File: src/rtl/fetch_responder_if.sv
// fetch_responder_if
//   Groups the request, register-source, memory-bus and response signals of
//   the fetch read channel.
//   master : the surrounding environment (fetcher, register file, memory map)
//   slave  : the responder
//   Signals:
//     req / req_sel / req_addr / req_ready : tagged request handshake
//     x_reg / y_reg                        : register sources
//     mem_rd / mem_addr / mem_rdata / mem_ready : external ready/wait read bus
//     rsp_valid / rsp_data / rsp_err       : one-byte response per request
interface fetch_responder_if #(
  parameter int REG_WIDTH  = 8,
  parameter int ADDR_WIDTH = 16
);
  logic                  req;
  logic [3:0]            req_sel;
  logic [ADDR_WIDTH-1:0] req_addr;
  logic                  req_ready;
  logic [REG_WIDTH-1:0]  x_reg;
  logic [REG_WIDTH-1:0]  y_reg;
  logic                  mem_rd;
  logic [ADDR_WIDTH-1:0] mem_addr;
  logic [REG_WIDTH-1:0]  mem_rdata;
  logic                  mem_ready;
  logic                  rsp_valid;
  logic [REG_WIDTH-1:0]  rsp_data;
  logic                  rsp_err;

  modport master (
    output req, req_sel, req_addr, x_reg, y_reg, mem_rdata, mem_ready,
    input  req_ready, mem_rd, mem_addr, rsp_valid, rsp_data, rsp_err
  );

  modport slave (
    input  req, req_sel, req_addr, x_reg, y_reg, mem_rdata, mem_ready,
    output req_ready, mem_rd, mem_addr, rsp_valid, rsp_data, rsp_err
  );
endinterface

File: src/rtl/fetch_responder.sv
// fetch_responder
//   In-order read responder for the instruction fetcher. Requests are queued
//   in a 2-entry FIFO and serviced from the head: register selectors answer on
//   the next edge, memory selectors wait on mem_ready with a bounded timeout,
//   anything else answers with an error. Exactly one response per accepted
//   request.
//   Ports:
//     phi1  : clock, rising edge
//     reset : asynchronous active-high reset
//     bus   : fetch_responder_if.slave (request, register, memory, response)
module fetch_responder #(
  parameter int         REG_WIDTH  = 8,
  parameter int         ADDR_WIDTH = 16,
  parameter int         TIMEOUT    = 15,
  parameter logic [3:0] SEL_MEM    = 4'd1,
  parameter logic [3:0] SEL_X      = 4'd2,
  parameter logic [3:0] SEL_Y      = 4'd3
) (
  input  logic              phi1,
  input  logic              reset,
  fetch_responder_if.slave  bus
);

  localparam logic [7:0] WAIT_LAST = 8'(TIMEOUT - 1);

  logic [1:0]            r_count;
  logic                  r_wr_ptr;
  logic                  r_rd_ptr;
  logic [3:0]            r_sel  [2];
  logic [ADDR_WIDTH-1:0] r_addr [2];
  logic [7:0]            r_wait;
  logic                  r_rsp_valid;
  logic [REG_WIDTH-1:0]  r_rsp_data;
  logic                  r_rsp_err;

  logic                  w_busy;
  logic                  w_head_mem;
  logic                  w_timeout;
  logic                  w_push;
  logic                  w_pop;
  logic                  w_err;
  logic [REG_WIDTH-1:0]  w_data;
  logic [3:0]            w_head_sel;
  logic [ADDR_WIDTH-1:0] w_head_addr;

  assign w_head_sel  = r_sel[r_rd_ptr];
  assign w_head_addr = r_addr[r_rd_ptr];
  assign w_busy      = (r_count != 2'd0);
  assign w_head_mem  = w_busy && (w_head_sel == SEL_MEM);
  assign w_timeout   = (r_wait == WAIT_LAST);

  // Ready depends on occupancy only, so a same-edge pop does not open a slot.
  assign bus.req_ready = (r_count < 2'd2);
  assign w_push        = bus.req && bus.req_ready;

  // Memory strobe follows the head combinationally, so clearing count on
  // reset drops it immediately.
  assign bus.mem_rd   = w_head_mem;
  assign bus.mem_addr = w_head_mem ? w_head_addr : '0;

  assign bus.rsp_valid = r_rsp_valid;
  assign bus.rsp_data  = r_rsp_data;
  assign bus.rsp_err   = r_rsp_err;

  // Head service decision: whether the head completes on this edge and with
  // which byte. mem_ready takes priority over the timeout.
  always_comb begin
    w_pop  = 1'b0;
    w_data = '0;
    w_err  = 1'b0;
    if (w_busy) begin
      if (w_head_sel == SEL_X) begin
        w_pop  = 1'b1;
        w_data = bus.x_reg;
      end else if (w_head_sel == SEL_Y) begin
        w_pop  = 1'b1;
        w_data = bus.y_reg;
      end else if (w_head_sel == SEL_MEM) begin
        if (bus.mem_ready) begin
          w_pop  = 1'b1;
          w_data = bus.mem_rdata;
        end else if (w_timeout) begin
          w_pop  = 1'b1;
          w_data = '1;
          w_err  = 1'b1;
        end
      end else begin
        w_pop = 1'b1;
        w_err = 1'b1;
      end
    end
  end

  // Control and response registers
  always_ff @(posedge phi1 or posedge reset) begin
    if (reset) begin
      r_count     <= 2'd0;
      r_wr_ptr    <= 1'b0;
      r_rd_ptr    <= 1'b0;
      r_wait      <= 8'd0;
      r_rsp_valid <= 1'b0;
      r_rsp_data  <= '0;
      r_rsp_err   <= 1'b0;
    end else begin
      case ({w_push, w_pop})
        2'b10:   r_count <= r_count + 2'd1;
        2'b01:   r_count <= r_count - 2'd1;
        default: r_count <= r_count;
      endcase
      if (w_push) r_wr_ptr <= ~r_wr_ptr;
      if (w_pop)  r_rd_ptr <= ~r_rd_ptr;
      // Counter only advances while a memory read is outstanding.
      if (w_pop || !w_head_mem) r_wait <= 8'd0;
      else                      r_wait <= r_wait + 8'd1;
      r_rsp_valid <= w_pop;
      if (w_pop) begin
        r_rsp_data <= w_data;
        r_rsp_err  <= w_err;
      end
    end
  end

  // Queue storage; contents are only meaningful while counted.
  always_ff @(posedge phi1) begin
    if (w_push) begin
      r_sel[r_wr_ptr]  <= bus.req_sel;
      r_addr[r_wr_ptr] <= bus.req_addr;
    end
  end

endmodule

File: src/flat_wrapper.sv
// flat-port wrapper written by rule: the top's interface ports become plain ports
module fetch_responder_flat 
#(
  parameter int         REG_WIDTH  = 8,
  parameter int         ADDR_WIDTH = 16,
  parameter int         TIMEOUT    = 15,
  parameter logic [3:0] SEL_MEM    = 4'd1,
  parameter logic [3:0] SEL_X      = 4'd2,
  parameter logic [3:0] SEL_Y      = 4'd3
)
  (phi1, reset, bus_req, bus_req_sel, bus_req_addr, bus_x_reg, bus_y_reg, bus_mem_rdata, bus_mem_ready, bus_req_ready, bus_mem_rd, bus_mem_addr, bus_rsp_valid, bus_rsp_data, bus_rsp_err);
  fetch_responder_if #(.REG_WIDTH(REG_WIDTH), .ADDR_WIDTH(ADDR_WIDTH)) bus_i ();
  input  logic phi1;
  input  logic reset;
  input wire logic [$bits(bus_i.req)-1:0] bus_req;
  input wire logic [$bits(bus_i.req_sel)-1:0] bus_req_sel;
  input wire logic [$bits(bus_i.req_addr)-1:0] bus_req_addr;
  input wire logic [$bits(bus_i.x_reg)-1:0] bus_x_reg;
  input wire logic [$bits(bus_i.y_reg)-1:0] bus_y_reg;
  input wire logic [$bits(bus_i.mem_rdata)-1:0] bus_mem_rdata;
  input wire logic [$bits(bus_i.mem_ready)-1:0] bus_mem_ready;
  output wire logic [$bits(bus_i.req_ready)-1:0] bus_req_ready;
  output wire logic [$bits(bus_i.mem_rd)-1:0] bus_mem_rd;
  output wire logic [$bits(bus_i.mem_addr)-1:0] bus_mem_addr;
  output wire logic [$bits(bus_i.rsp_valid)-1:0] bus_rsp_valid;
  output wire logic [$bits(bus_i.rsp_data)-1:0] bus_rsp_data;
  output wire logic [$bits(bus_i.rsp_err)-1:0] bus_rsp_err;
  assign bus_i.req = bus_req;
  assign bus_i.req_sel = bus_req_sel;
  assign bus_i.req_addr = bus_req_addr;
  assign bus_i.x_reg = bus_x_reg;
  assign bus_i.y_reg = bus_y_reg;
  assign bus_i.mem_rdata = bus_mem_rdata;
  assign bus_i.mem_ready = bus_mem_ready;
  assign bus_req_ready = bus_i.req_ready;
  assign bus_mem_rd = bus_i.mem_rd;
  assign bus_mem_addr = bus_i.mem_addr;
  assign bus_rsp_valid = bus_i.rsp_valid;
  assign bus_rsp_data = bus_i.rsp_data;
  assign bus_rsp_err = bus_i.rsp_err;
  fetch_responder #(.REG_WIDTH(REG_WIDTH), .ADDR_WIDTH(ADDR_WIDTH), .TIMEOUT(TIMEOUT), .SEL_MEM(SEL_MEM), .SEL_X(SEL_X), .SEL_Y(SEL_Y)) u_core (.phi1(phi1), .reset(reset), .bus(bus_i));
endmodule
File: config.mk
export PLATFORM = ihp-sg13g2
export DESIGN_NAME = fetch_responder_flat
export DESIGN_NICKNAME = d
export VERILOG_FILES = /design/src/rtl/fetch_responder_if.sv /design/src/rtl/fetch_responder.sv /design/src/flat_wrapper.sv
export SDC_FILE = /design/constraint.sdc
export NUM_CORES = 1
export LEC_CHECK = 0
export ABC_AREA = 1
export BUFFER_PORTS_ARGS = -buffer_cell sg13g2_buf_2
export CAP_MARGIN = 20
export CELL_PAD_IN_SITES_DETAIL_PLACEMENT = 0
export CELL_PAD_IN_SITES_GLOBAL_PLACEMENT = 1
export CORE_ASPECT_RATIO = 0.6
export CORE_MARGIN = 25
export CORE_UTILIZATION = 39
export CTS_BUF_LIST = sg13g2_buf_8
export DETAILED_ROUTE_END_ITERATION = 12
export GPL_TIMING_DRIVEN = 0
export PLACE_DENSITY = 0.81
export SETUP_SLACK_MARGIN = 0.1
export SYNTH_ARGS = -nofsm -noshare
export SYNTH_HDL_FRONTEND = slang
export SYNTH_SLANG_ARGS = --single-unit
export TNS_END_PERCENT = 5
File: constraint.sdc
create_clock -name phi1 -period 0.9 [get_ports phi1]
set_input_delay 0.18 -clock phi1 [delete_from_list [all_inputs] [get_ports phi1]]
set_output_delay 0.18 -clock phi1 [all_outputs]
set_load 0.05 [all_outputs]
---- Word level (Yosys, flattened, before mapping) ----
Memory sizes are Yosys's and may differ from the RTL's.
Cells that the tools add are included.
cells by class
  bitwise logic cells ..................... 2
  add/subtract/negate cells ............... 3
  shift-type cells ........................ 0
  $lt $le $gt $ge ......................... 1
  div/mod/pow operators ................... 0
  mux-type cells .......................... 22
  multipliers ............................. 0
  reductions and logical operators ........ 6
  equal/unequal tests ..................... 6
operator list
  cell                                                                number
  8-bit 2-to-1 mux                                                    7
  16-bit 2-to-1 mux                                                   1
  1-bit 2-to-1 mux                                                    13
  8-bit by 1-bit adder with 8-bit output, second input constant       1
  4-bit by 2-bit == test with 1-bit output, second input constant     2
  8-bit by 4-bit == test with 1-bit output, second input constant     1
  4-bit by 1-bit == test with 1-bit output, second input constant     1
  2-bit one-hot mux with 2 select lines                               1
  2-bit nonzero test                                                  2
  2-bit by 1-bit adder with 2-bit output, second input constant       1
  2-bit by 1-bit == test with 1-bit output, second input constant     1
  2-bit == test, second input constant                                1
  1-bit logical AND                                                   2
  2-bit < comparator, second input constant                           1
  1-bit NOT                                                           2
  2-bit by 1-bit subtractor with 2-bit output, second input constant  1
  1-bit logical NOT                                                   1
  1-bit logical OR                                                    1
word-level totals
  output and inout bits ................... 28
  input bits .............................. 48
  memories ................................ 2
  RAM bits ................................ 40
  logic and storage cells ................. 49
  bits in registers ....................... 22
  ROM bits ................................ 0
  latch bits .............................. 0
memories
  memory         words  bits a word  read ports  clocked after Yosys merged registers in  write ports  RTL line               text
  u_core.r_addr  2      16           1           0                                        1            fetch_responder.sv:30  logic [ADDR_WIDTH-1:0] r_addr [2];
  u_core.r_sel   2      4            1           0                                        1            fetch_responder.sv:29  logic [3:0] r_sel [2];

---- Depth between registers and ports, before layout ----
Gate-level depths: netlist (run 1).
  depth after elaboration ................. 9
  mapped depth ............................ 11
  mapped depth without buffers ............ 10

---- Worst setup path after synthesis (run 1) ----
Ideal clock, no wire load.
  path type ............................... flip-flop to output port
  from .................................... register u_core.r_rd_ptr
  to ...................................... output port bus_mem_addr[10]
  slack ................................... -0.556 ns
  cell stages (with the launch flop) ...... 10
  path buffers ............................ 2
  data arrival time ....................... 1.276 ns
  path through ............................ dfrbpq_1 -> buf_8 -> nand2_2 -> nand2_2 -> nor2_2 -> nand2_2 -> nor2_2 -> inv_2 -> buf_4 -> a21oi_1
between the ends
  cells in the longest elaborated chain, start to end .. 4
  elaborated cells between the ends (all ways) .. 5
  those cells by class .................... eq/ne: 1; mux: 1; reduce/logical: 1; memory: 2
ends and longest elaborated chain
  item                                      RTL line                text
  start, declared                           fetch_responder.sv:28   logic r_rd_ptr;
  start signal, assigned                    fetch_responder.sv:111  if (w_pop) r_rd_ptr <= ~r_rd_ptr;
  memory read 2 x 4 bit                     n/a
  4-bit by 1-bit == test with 1-bit output  fetch_responder.sv:49   assign w_head_mem = w_busy && (w_head_sel == SEL_MEM);
  1-bit logical AND                         fetch_responder.sv:49
  via bus_mem_rd                            flat_wrapper.sv:23      output wire logic [$bits(bus_i.mem_rd)-1:0] bus_mem_rd;
  16-bit 2-to-1 mux                         fetch_responder.sv:59   assign bus.mem_addr = w_head_mem ? w_head_addr : '0;
  end, declared                             flat_wrapper.sv:24      output wire logic [$bits(bus_i.mem_addr)-1:0] bus_mem_addr;
The timed path passes the listed nets, and every way through them passes these cells.

---- Worst setup path after layout (run 1) ----
  from .................................... register u_core.r_rd_ptr
  to ...................................... output port bus_mem_addr[8]
between the ends
  cells in the longest elaborated chain, start to end .. 4
  elaborated cells between the ends (all ways) .. 5
  those cells by class .................... eq/ne: 1; mux: 1; reduce/logical: 1; memory: 2
ends and longest elaborated chain
  item                                      RTL line
  memory read 2 x 4 bit                     n/a
  4-bit by 1-bit == test with 1-bit output  fetch_responder.sv:49
  1-bit logical AND                         fetch_responder.sv:49
  16-bit 2-to-1 mux (*)                     fetch_responder.sv:59
Mark *: on every way between the ends. The rest lies on a longest branch, timed or not.

==> results.md, run 1 <==
- Summing internal, switching and leakage power gives 0.0134 W.
- The global-route usage over all layers is 6.26%.
- The number of stages on the worst setup path is 12.
- The slew at the pin with the worst max-slew slack is 284 ps.
- The final layout contains routed wiring with a total length of 13500 microns.
- At the end of the flow, the number of nets in the layout was 615.
- The worst setup skew after layout is 5.45 ps.
- The number of standard-cell rows in the floorplan is 24.
- For the finished layout, the period the worst path requires is 1490 ps.
- The final non-filler cell total is 580.
- By instance count, the leading cell after synthesis is sg13g2_nand2_1.
- In this run the standard cell core region covers 0.0143 sq mm.
- The max-slew violation count was 0.
- The deepest level of the CTS H-tree is 4.
- Across all layers, the routed design uses 2887 vias.
- The storage element area is 0.00304 sq mm.
- The worst register-to-register path has a depth of 18.
- Detailed placement ended at an HPWL of 10300 microns.
- During tapcell insertion the tool placed 0 well taps.
- Clock tree synthesis selected as its root buffer the cell sg13g2_buf_8.
- The total non-filler cell area in the finished layout is 0.00833 sq mm.
- The initial core utilization is 40.8%.
- The tree built by TritonCTS fans out to 62 sinks.
- The cell leakage power is 435 nW.
- The kind of end point of the critical path is an output port.
- The largest single stage delay on the critical path is 200 ps.
- The placed instance area is 0.00706 sq mm.
- The final worst-path cycle share is 165%.
- The count of mapped cells out of synthesis is 390.
- The final routed DRC violation total is 0.
- The worst max-slew margin expressed relative to the limit is 88.7%.
- Sorting the synthesized cells by how often they occur yields 114 x sg13g2_nand2_1, 62 x sg13g2_dfrbpq_1, 45 x sg13g2_o21ai_1, 34 x sg13g2_inv_1, 17 x sg13g2_nor2_1.
- The sequential area share after synthesis is 52.1%.
- Setup repair after global routing could not meet its margin everywhere.
- The multi-input combinational cells in the finished layout cover a total of 0.00251 sq mm.
- The weighted congestion at the end of routability-driven global placement is 0.485.
- The clock insertion delay at the later pin of the skew report is 230 ps.
- The instance count along the most critical hold path is 3.
- The repair_antennas step left the layout with diodes totalling 0.
- The clock passes through at most 2 buffers.
- The kind of start point of the critical path is a flip-flop.
- The tool flagged a number of max-cap violations equal to 0.
- STA puts the critical path data arrival time at 1310 ps.
- The first routing iteration left 104 violations.
- The final reports fail on fanout limit, setup timing.
- The initial antenna violation count is 0.
- By area the synthesized netlist is led by sg13g2_dfrbpq_1 52%, sg13g2_nand2_1 14%, sg13g2_o21ai_1 7.0%.
- In the final layout, the share of cells above drive strength 1 is 36.2%.
- The number of distinct library cells after synthesis is 22.
- The number of max-fanout violations in the final report is 1.
- For this design the ratio of total power to cell area is 1610 mW/mm^2.
- The number of detailed-route iterations in the first pass is 4.
- The first global-routing pass estimated 21000 microns of wire.
- The worst min-delay path class is in -> reg.
- Entering global routing, the biggest net connects 17 pins.
- The vias per cell is 4.98.
- Buffers inserted to repair hold after CTS numbered 0.
- After global routing the overflow that remains totals 0.
- The die covers 0.0301 sq mm.
- STA puts the critical path data required time at 720 ps.
- The master of the slowest instance on the critical path is sg13g2_dfrbpq_2.
- In this run the remaining antenna-violating nets after routing total 0.
- The count of input and output buffers is 74.
- The number of clock buffers inserted by TritonCTS is 17.
- Across the VDD grid, the largest voltage drop is 0.0404 V.
- The via count of the first global-routing pass came to 3183.
- In this run the cell area of the synthesized design comes to 0.00583 sq mm.
- The highest attainable clock frequency is 0.673 GHz.
- The critical path is of the reg -> out type.
- The clock tree from TritonCTS is done.
- The number of buffers and inverters on the critical path is 6.
- The boundary pin count is 76.
- Dividing the detail-routed wire length by the instance count gives 23.3 microns.
- The cell type group with the largest total delay on the critical path is buffers and inverters.
- Counting tap cells, the placed design contains a total of 524 instances.
- The flow ran to the end, but the final reports show violations.
- The setup-violating endpoint count in the final report is 38.
- The filler cells instantiated in the layout total 790.
- In this run, synthesis produced a sequential element count of 62.
- In this run the vertical extent of the chip is 145 microns.
- After clock tree synthesis, the clock-pin slew on the worst setup and hold paths is 30 ps.
- Among all flip-flop cells after synthesis, the most frequent one is sg13g2_dfrbpq_1.
- In this run the biggest area consumer among cell types represents 52.1% of the synthesized area.
- Setup slack on the critical path of the routed design comes to -586 ps.
- Along the worst path, the maximum fanout reaches 8.
- The biggest area contributor in the post-synthesis netlist is sg13g2_dfrbpq_1.
- The final setup TNS is -19420 ps.
- The final hold violation count is 0.
- Traced cell by cell, the critical path runs through buf_8 > buf_16 > nand2_2 > nand2_2 > nor2_2 > nand2_2 > nor2_2 > inv_4 > buf_16 > buf_16 > a21oi_2 > buf_8.
- The total of warnings raised by yosys is 1.
- After synthesis, the mean cell area works out to 15.0 sq um.
- Measured along the x axis, the die boundary spans 208 microns.
- From synthesis to final layout, the design area changed by 42.8%.
==> worst register-to-register path, stage by stage, from the launching register on <==
cell	delay (ps)
sg13g2_dfrbpq_2	200
sg13g2_buf_8	90
sg13g2_buf_16	70
sg13g2_nand2_2	30
sg13g2_nand2_2	50
sg13g2_buf_1	70
sg13g2_buf_1	60
sg13g2_buf_1	70
sg13g2_buf_1	60
sg13g2_buf_1	70
sg13g2_buf_1	70
sg13g2_buf_1	60
sg13g2_buf_1	70
sg13g2_nor2_2	80
sg13g2_buf_8	110
sg13g2_nand2_1	70
sg13g2_nand2_2	40
sg13g2_nor2_2	40
sg13g2_nor2b_2	40
==> per-stage QoR <==
step / setup slack, ps / utilization (%) / hold slack [ps]
3_3_place_gp: -344 / 48.4 / 278
3_5_place_dp: -823 / 49.5 / 282
2_1_floorplan: -411 / - / 268
6_report: -586 / 58.3 / 144
4_1_cts: -591 / 57.5 / 129
5_1_grt: -676 / 58.3 / 125
==> kinds of logic (layout without fill, tap and decap cells) <==
| logic type | Yosys count | count (layout) | synth area share (%) |
|---|---|---|---|
| compound gates | 61 | 61 | 9.49 |
| xor+xnor | 4 | 4 | 0.995 |
| buf+inv | 56 | 207 | 7.25 |
| flops | 62 | 62 | 52.1 |
| other cells | 1 | 40 | 0.124 |
| simple gates | 206 | 206 | 30.1 |
==> timing repair <==
item,CTS,global route
pin swaps,9,5
gates resized for setup,83,16
endpoints found under the setup margin,79,77
setup buffers,19,5
==> layout make-up <==
class,instances,area share [%]
tie cells,40,3.48
clock inverters,15,0.980
plain buffers,16,3.35
flip-flops and latches,62,36.5
inverters,40,2.83
multi-input cells,271,30.1
repair buffers,119,17.9
clock buffers,17,4.81
==> path summary, 6_finish.rpt <==
| kind | slack, ps | startpoint | endpoint |
|---|---|---|---|
| min reg2reg | 290 | u_core.r_addr[1][14] | u_core.r_addr[1][14] |
| max in group asynchronous | 190 | reset | u_core.r_wait[3] |
| min | 140 | bus_req_addr[14] | u_core.r_addr[1][14] |
| min in group asynchronous | 410 | reset | u_core.r_wait[7] |
| max reg2reg | -550 | u_core.r_rd_ptr | u_core.bus.rsp_data[5] |
| max | -590 | u_core.r_rd_ptr | bus_mem_addr[8] |
==> routing by layer <==
metal | track usage, % | routed length [microns] | vias up
Metal1 | - | - | 1589
Metal3 | 11.3 | 6450 | 26
Metal2 | 13.9 | 6880 | 1272
Metal5 | 0 | 0 | -
Metal4 | 0 | 152 | 0
==> flip-flops by register name, summed over array words and instances (netlist names) <==
| signal | flops |
|---|---|
| u_core.bus.rsp_valid | 1 |
| u_core.r_rd_ptr | 1 |
| u_core.r_wait | 8 |
| u_core.r_addr | 32 |
| u_core.r_wr_ptr | 1 |
| u_core.bus.rsp_data | 8 |
| u_core.r_count | 2 |
| u_core.r_sel | 8 |
| u_core.bus.rsp_err | 1 |
==> report_power, final <==
group | switching, W | internal (W)
logic | 0.00289 | 0.00251
clock network | 0.000872 | 0.00142
registers | 0.000388 | 0.00536
total | 0.00415 | 0.00929
==> placed cells by master, fill, tap and decap left out <==
master / synthesis / layout
sg13g2_o21ai_1: 45 / 45
sg13g2_inv_2: 5 / 4
sg13g2_nor2_1: 17 / 16
sg13g2_nor3_1: 10 / 10
sg13g2_xnor2_1: 4 / 4
sg13g2_nor2_2: 14 / 15
sg13g2_nand2_2: 16 / 30
sg13g2_tiehi: 1 / 40
sg13g2_buf_2: 1 / 67
sg13g2_nand3_1: 9 / 9
sg13g2_inv_4: 1 / 2
sg13g2_nand2b_2: 8 / 8
sg13g2_nand2b_1: 8 / 8
sg13g2_inv_1: 34 / 49
sg13g2_buf_16: 0 / 4
sg13g2_dfrbpq_2: 0 / 2
sg13g2_dfrbpq_1: 62 / 60
sg13g2_nand2_1: 114 / 100
sg13g2_buf_4: 1 / 11
sg13g2_nor2b_2: 7 / 7
sg13g2_buf_1: 10 / 26
sg13g2_buf_8: 4 / 44
sg13g2_a21oi_2: 0 / 16
sg13g2_nor2b_1: 3 / 3
Power figures use the tool's default switching activity.
==> run 2, diff against run 1 <==
- clock period: 0.9 -> 1.2 ns (I/O delays scaled with it)
==> results.md, run 2 (synthesized netlist as in run 1, its figures left out) <==
- The number of standard-cell rows in the floorplan came to 24 (unchanged).
- The number of max-fanout violations in the final report came to 1 (unchanged).
- The area growth from synthesis to layout is 40.3% (was 42.8%).
- The relative contribution of combinational cells to total power is 39.2% (was 40.2%).
- The slew at the pin with the worst max-slew slack is 279 ps (was 284 ps).
- The worst hold margin came to 205 ps (was 144 ps).
- The maximum VDD drop is 0.0302 V (was 0.0404 V).
- Unrepaired setup endpoints after global routing: true (unchanged).
- The commonest non-fill, non-tap cell in the layout was sg13g2_nand2_1 (unchanged).
- Violated checks: fanout limit, setup timing (unchanged).
- The maximum buffer depth of the clock tree is 2 (unchanged).
- The height of the chip came to 145 microns (unchanged).
- The initial antenna violation count is 0 (unchanged).
- The clock tree from TritonCTS is done (unchanged).
- The number of design-rule violations left by the first detailed-router iteration is 97 (was 104).
- The final routed wirelength across all metal layers is 13400 microns (was 13500 microns).
- The worst min-delay path class is in -> reg (unchanged).
- Status: finished, violations left (unchanged).
- The flip-flop count of the largest register after layout was 32 (unchanged).
- The part of the power in registers is 43.4% (was 42.7%).
- The per-cell routed wire length was 23.2 microns (was 23.3 microns).
- The total die area is 0.0301 sq mm (unchanged).
- The final routed DRC violation total is 0 (unchanged).
- The total power density per cell area was 1210 mW/mm^2 (was 1610 mW/mm^2).
- The number of antenna cells inserted is 0 (unchanged).
- The switching power total is 0.00307 W (was 0.00415 W).
- The initial core utilization came to 40.8% (unchanged).
- The placed instance area is 0.00706 sq mm (unchanged).
- The global-route usage over all layers is 6.18% (was 6.26%).
- The total non-filler cell area in the finished layout was 0.00818 sq mm (was 0.00833 sq mm).
- The HPWL after detailed placement came to 10300 microns (unchanged).
- The endpoint with the worst hold slack is u_core.r_addr[1][14] (unchanged).
- The largest net degree at the start of global routing is 17 (unchanged).
- The cell leakage power came to 441 nW (was 435 nW).
- The type of the worst setup path is reg -> out (unchanged).
- The vias per cell is 5.01 (was 4.98).
- The capture instance of the worst register-to-register path was u_core.bus.rsp_data[4] (was u_core.bus.rsp_data[5]).
- The worst endpoint data arrival time came to 1290 ps (was 1310 ps).
- The number of clock sinks was 62 (unchanged).
- The hold path startpoint is bus_req_addr[14] (unchanged).
- The number of clock buffers inserted by TritonCTS is 17 (unchanged).
- The number of detailed-route iterations in the first pass is 4 (unchanged).
- The boundary pin count is 76 (unchanged).
- The clock share of power is 17.3% (was 17.1%).
- The instance count along the most critical hold path came to 3 (unchanged).
- The worst setup skew after layout is 5.93 ps (was 5.45 ps).
- The kind of start point of the critical path is a flip-flop (unchanged).
- The final setup slack of the worst path is -333 ps (was -586 ps).
- The cell total after placement came to 524 (unchanged).
- The global-route wire length before repair is 20700 microns (was 21000 microns).
- The fill cell total of the finished layout is 799 (was 790).
- The register name with the most flops is u_core.r_addr (unchanged).
- The worst reg2reg path startpoint is u_core.r_rd_ptr (unchanged).
- The core area was 0.0143 sq mm (unchanged).
- The buffer type at the clock tree root is sg13g2_buf_8 (unchanged).
- The number of well taps is 0 (unchanged).
- The final antenna-violating net count came to 0 (unchanged).
- The final critical path takes up 128% of the cycle.
- The final setup TNS is -8550 ps (was -19420 ps).
- The setup-violating endpoint count in the final report is 36 (was 38).
- The end-of-flow core utilization is 57.3% (was 58.3%).
- The max-slew violation count is 0 (unchanged).
- The via count of the first global-routing pass was 3172 (was 3183).
- The switching part of the total is 31.0% (was 30.9%).
- The clock-pin slew on the worst setup and hold paths is 30 ps (about the same).
- The final hold violation count is 0 (unchanged).
- The data required time at the worst endpoint was 960 ps (was 720 ps).
- The register-to-register path setup slack came to -330 ps (was -550 ps).
- The worst max-slew margin expressed relative to the limit is 88.9% (was 88.7%).
- Based on the critical path, the design can be clocked at up to 0.652 GHz.
- The fraction of final layout cells sized beyond drive strength 1 is 33.7% (was 36.2%).
- The design internal power is 0.00683 W (was 0.00929 W).
- The count of input and output buffers came to 74 (unchanged).
- The number of nets in the finished design is 613 (was 615).
- The maximum fanout along the worst path was 8 (unchanged).
- Most used cells in the layout excluding fill and tap cells: 103 x sg13g2_nand2_1, 68 x sg13g2_buf_2, 61 x sg13g2_dfrbpq_1 (was 100 x sg13g2_nand2_1, 67 x sg13g2_buf_2, 60 x sg13g2_dfrbpq_1).
- The kind of end point of the critical path is an output port (unchanged).
- The weighted congestion at the end of routability-driven global placement came to 0.485 (unchanged).
- The horizontal extent of the die is 208 microns (unchanged).
- The routed design could run at a clock period as short as 1530 ps.
- The number of cells on the worst reg-to-reg path came to 19 (was 18).
- The clock insertion delay at the later pin of the skew report was 230 ps (about the same).
- The total congestion overflow is 0 (unchanged).
- The total via count in the routed design is 2896 (was 2887).
- The deepest level of the CTS H-tree is 4 (unchanged).
- The total of max-cap violations came to 0 (unchanged).
- The final non-filler cell total is 578 (was 580).
==> run 2: worst max path at each step <==
stage                                  end  cells past startpoint            start
floorplan                 bus_mem_addr[10]                      9  u_core.r_rd_ptr
global placement           bus_mem_addr[8]                     10  u_core.r_rd_ptr
detailed placement         bus_mem_addr[8]                     11  u_core.r_rd_ptr
CTS                        bus_mem_addr[8]                     12  u_core.r_rd_ptr
global route        u_core.bus.rsp_data[7]                     19  u_core.r_rd_ptr
finish                     bus_mem_addr[8]                     12  u_core.r_rd_ptr
==> run 2: per-stage QoR <==
stage	total power, W	setup WS, ps
after CTS	0.00984	-351
after global routing	0.0105	-434
after floorplan	0.00662	-171
final	0.00991	-333
after detailed placement	0.00754	-583
after global placement	0.00735	-104
==> run 2: what timing repair did <==
action	CTS	global route
resized for setup	55	17
pin swaps	8	6
setup buffers	19	3
hold buffers	0	0
setup endpoints to repair	40	42
hold endpoints to repair	0	0
==> run 2: layer usage <==
metal	global-route usage (%)	up-vias	wire, microns
Metal2	13.6	1273	6740
Metal3	11.3	40	6470
Metal4	0	0	187
Metal5	0	-	0
Metal1	-	1583	-
==> run 2: power groups by stage <==
stage | registers (W) | logic (W) | clock network (W)
after floorplan | 0.00452 | 0.00211 | 0
after global placement | 0.00430 | 0.00305 | 0
after detailed placement | 0.00432 | 0.00322 | 0
after CTS | 0.00431 | 0.00379 | 0.00174
after global routing | 0.00437 | 0.00425 | 0.00186
final | 0.00430 | 0.00389 | 0.00172
==> run 2: layout make-up <==
| class | count | area (sq um) | share of cell area (%) |
|---|---|---|---|
| Clock inverter | 15 | 81.6 | 0.998 |
| Clock buffer | 17 | 401 | 4.90 |
| Tie cell | 40 | 290 | 3.55 |
| Inverter | 40 | 236 | 2.88 |
| Timing Repair Buffer | 117 | 1410 | 17.2 |
| Sequential cell | 62 | 3040 | 37.1 |
| Multi-Input combinational cell | 271 | 2500 | 30.6 |
| Buffer | 16 | 221 | 2.71 |
==> run 2: worst max-delay path: stages, from the launching register on <==
cell	delay, ps
sg13g2_dfrbpq_2	200
sg13g2_buf_8	90
sg13g2_buf_16	70
sg13g2_nand2_2	30
sg13g2_nand2_2	50
sg13g2_nor2_2	60
sg13g2_nand2_2	70
sg13g2_nor2_2	100
sg13g2_inv_4	50
sg13g2_buf_16	80
sg13g2_buf_16	80
sg13g2_a21oi_2	80
sg13g2_buf_8	110
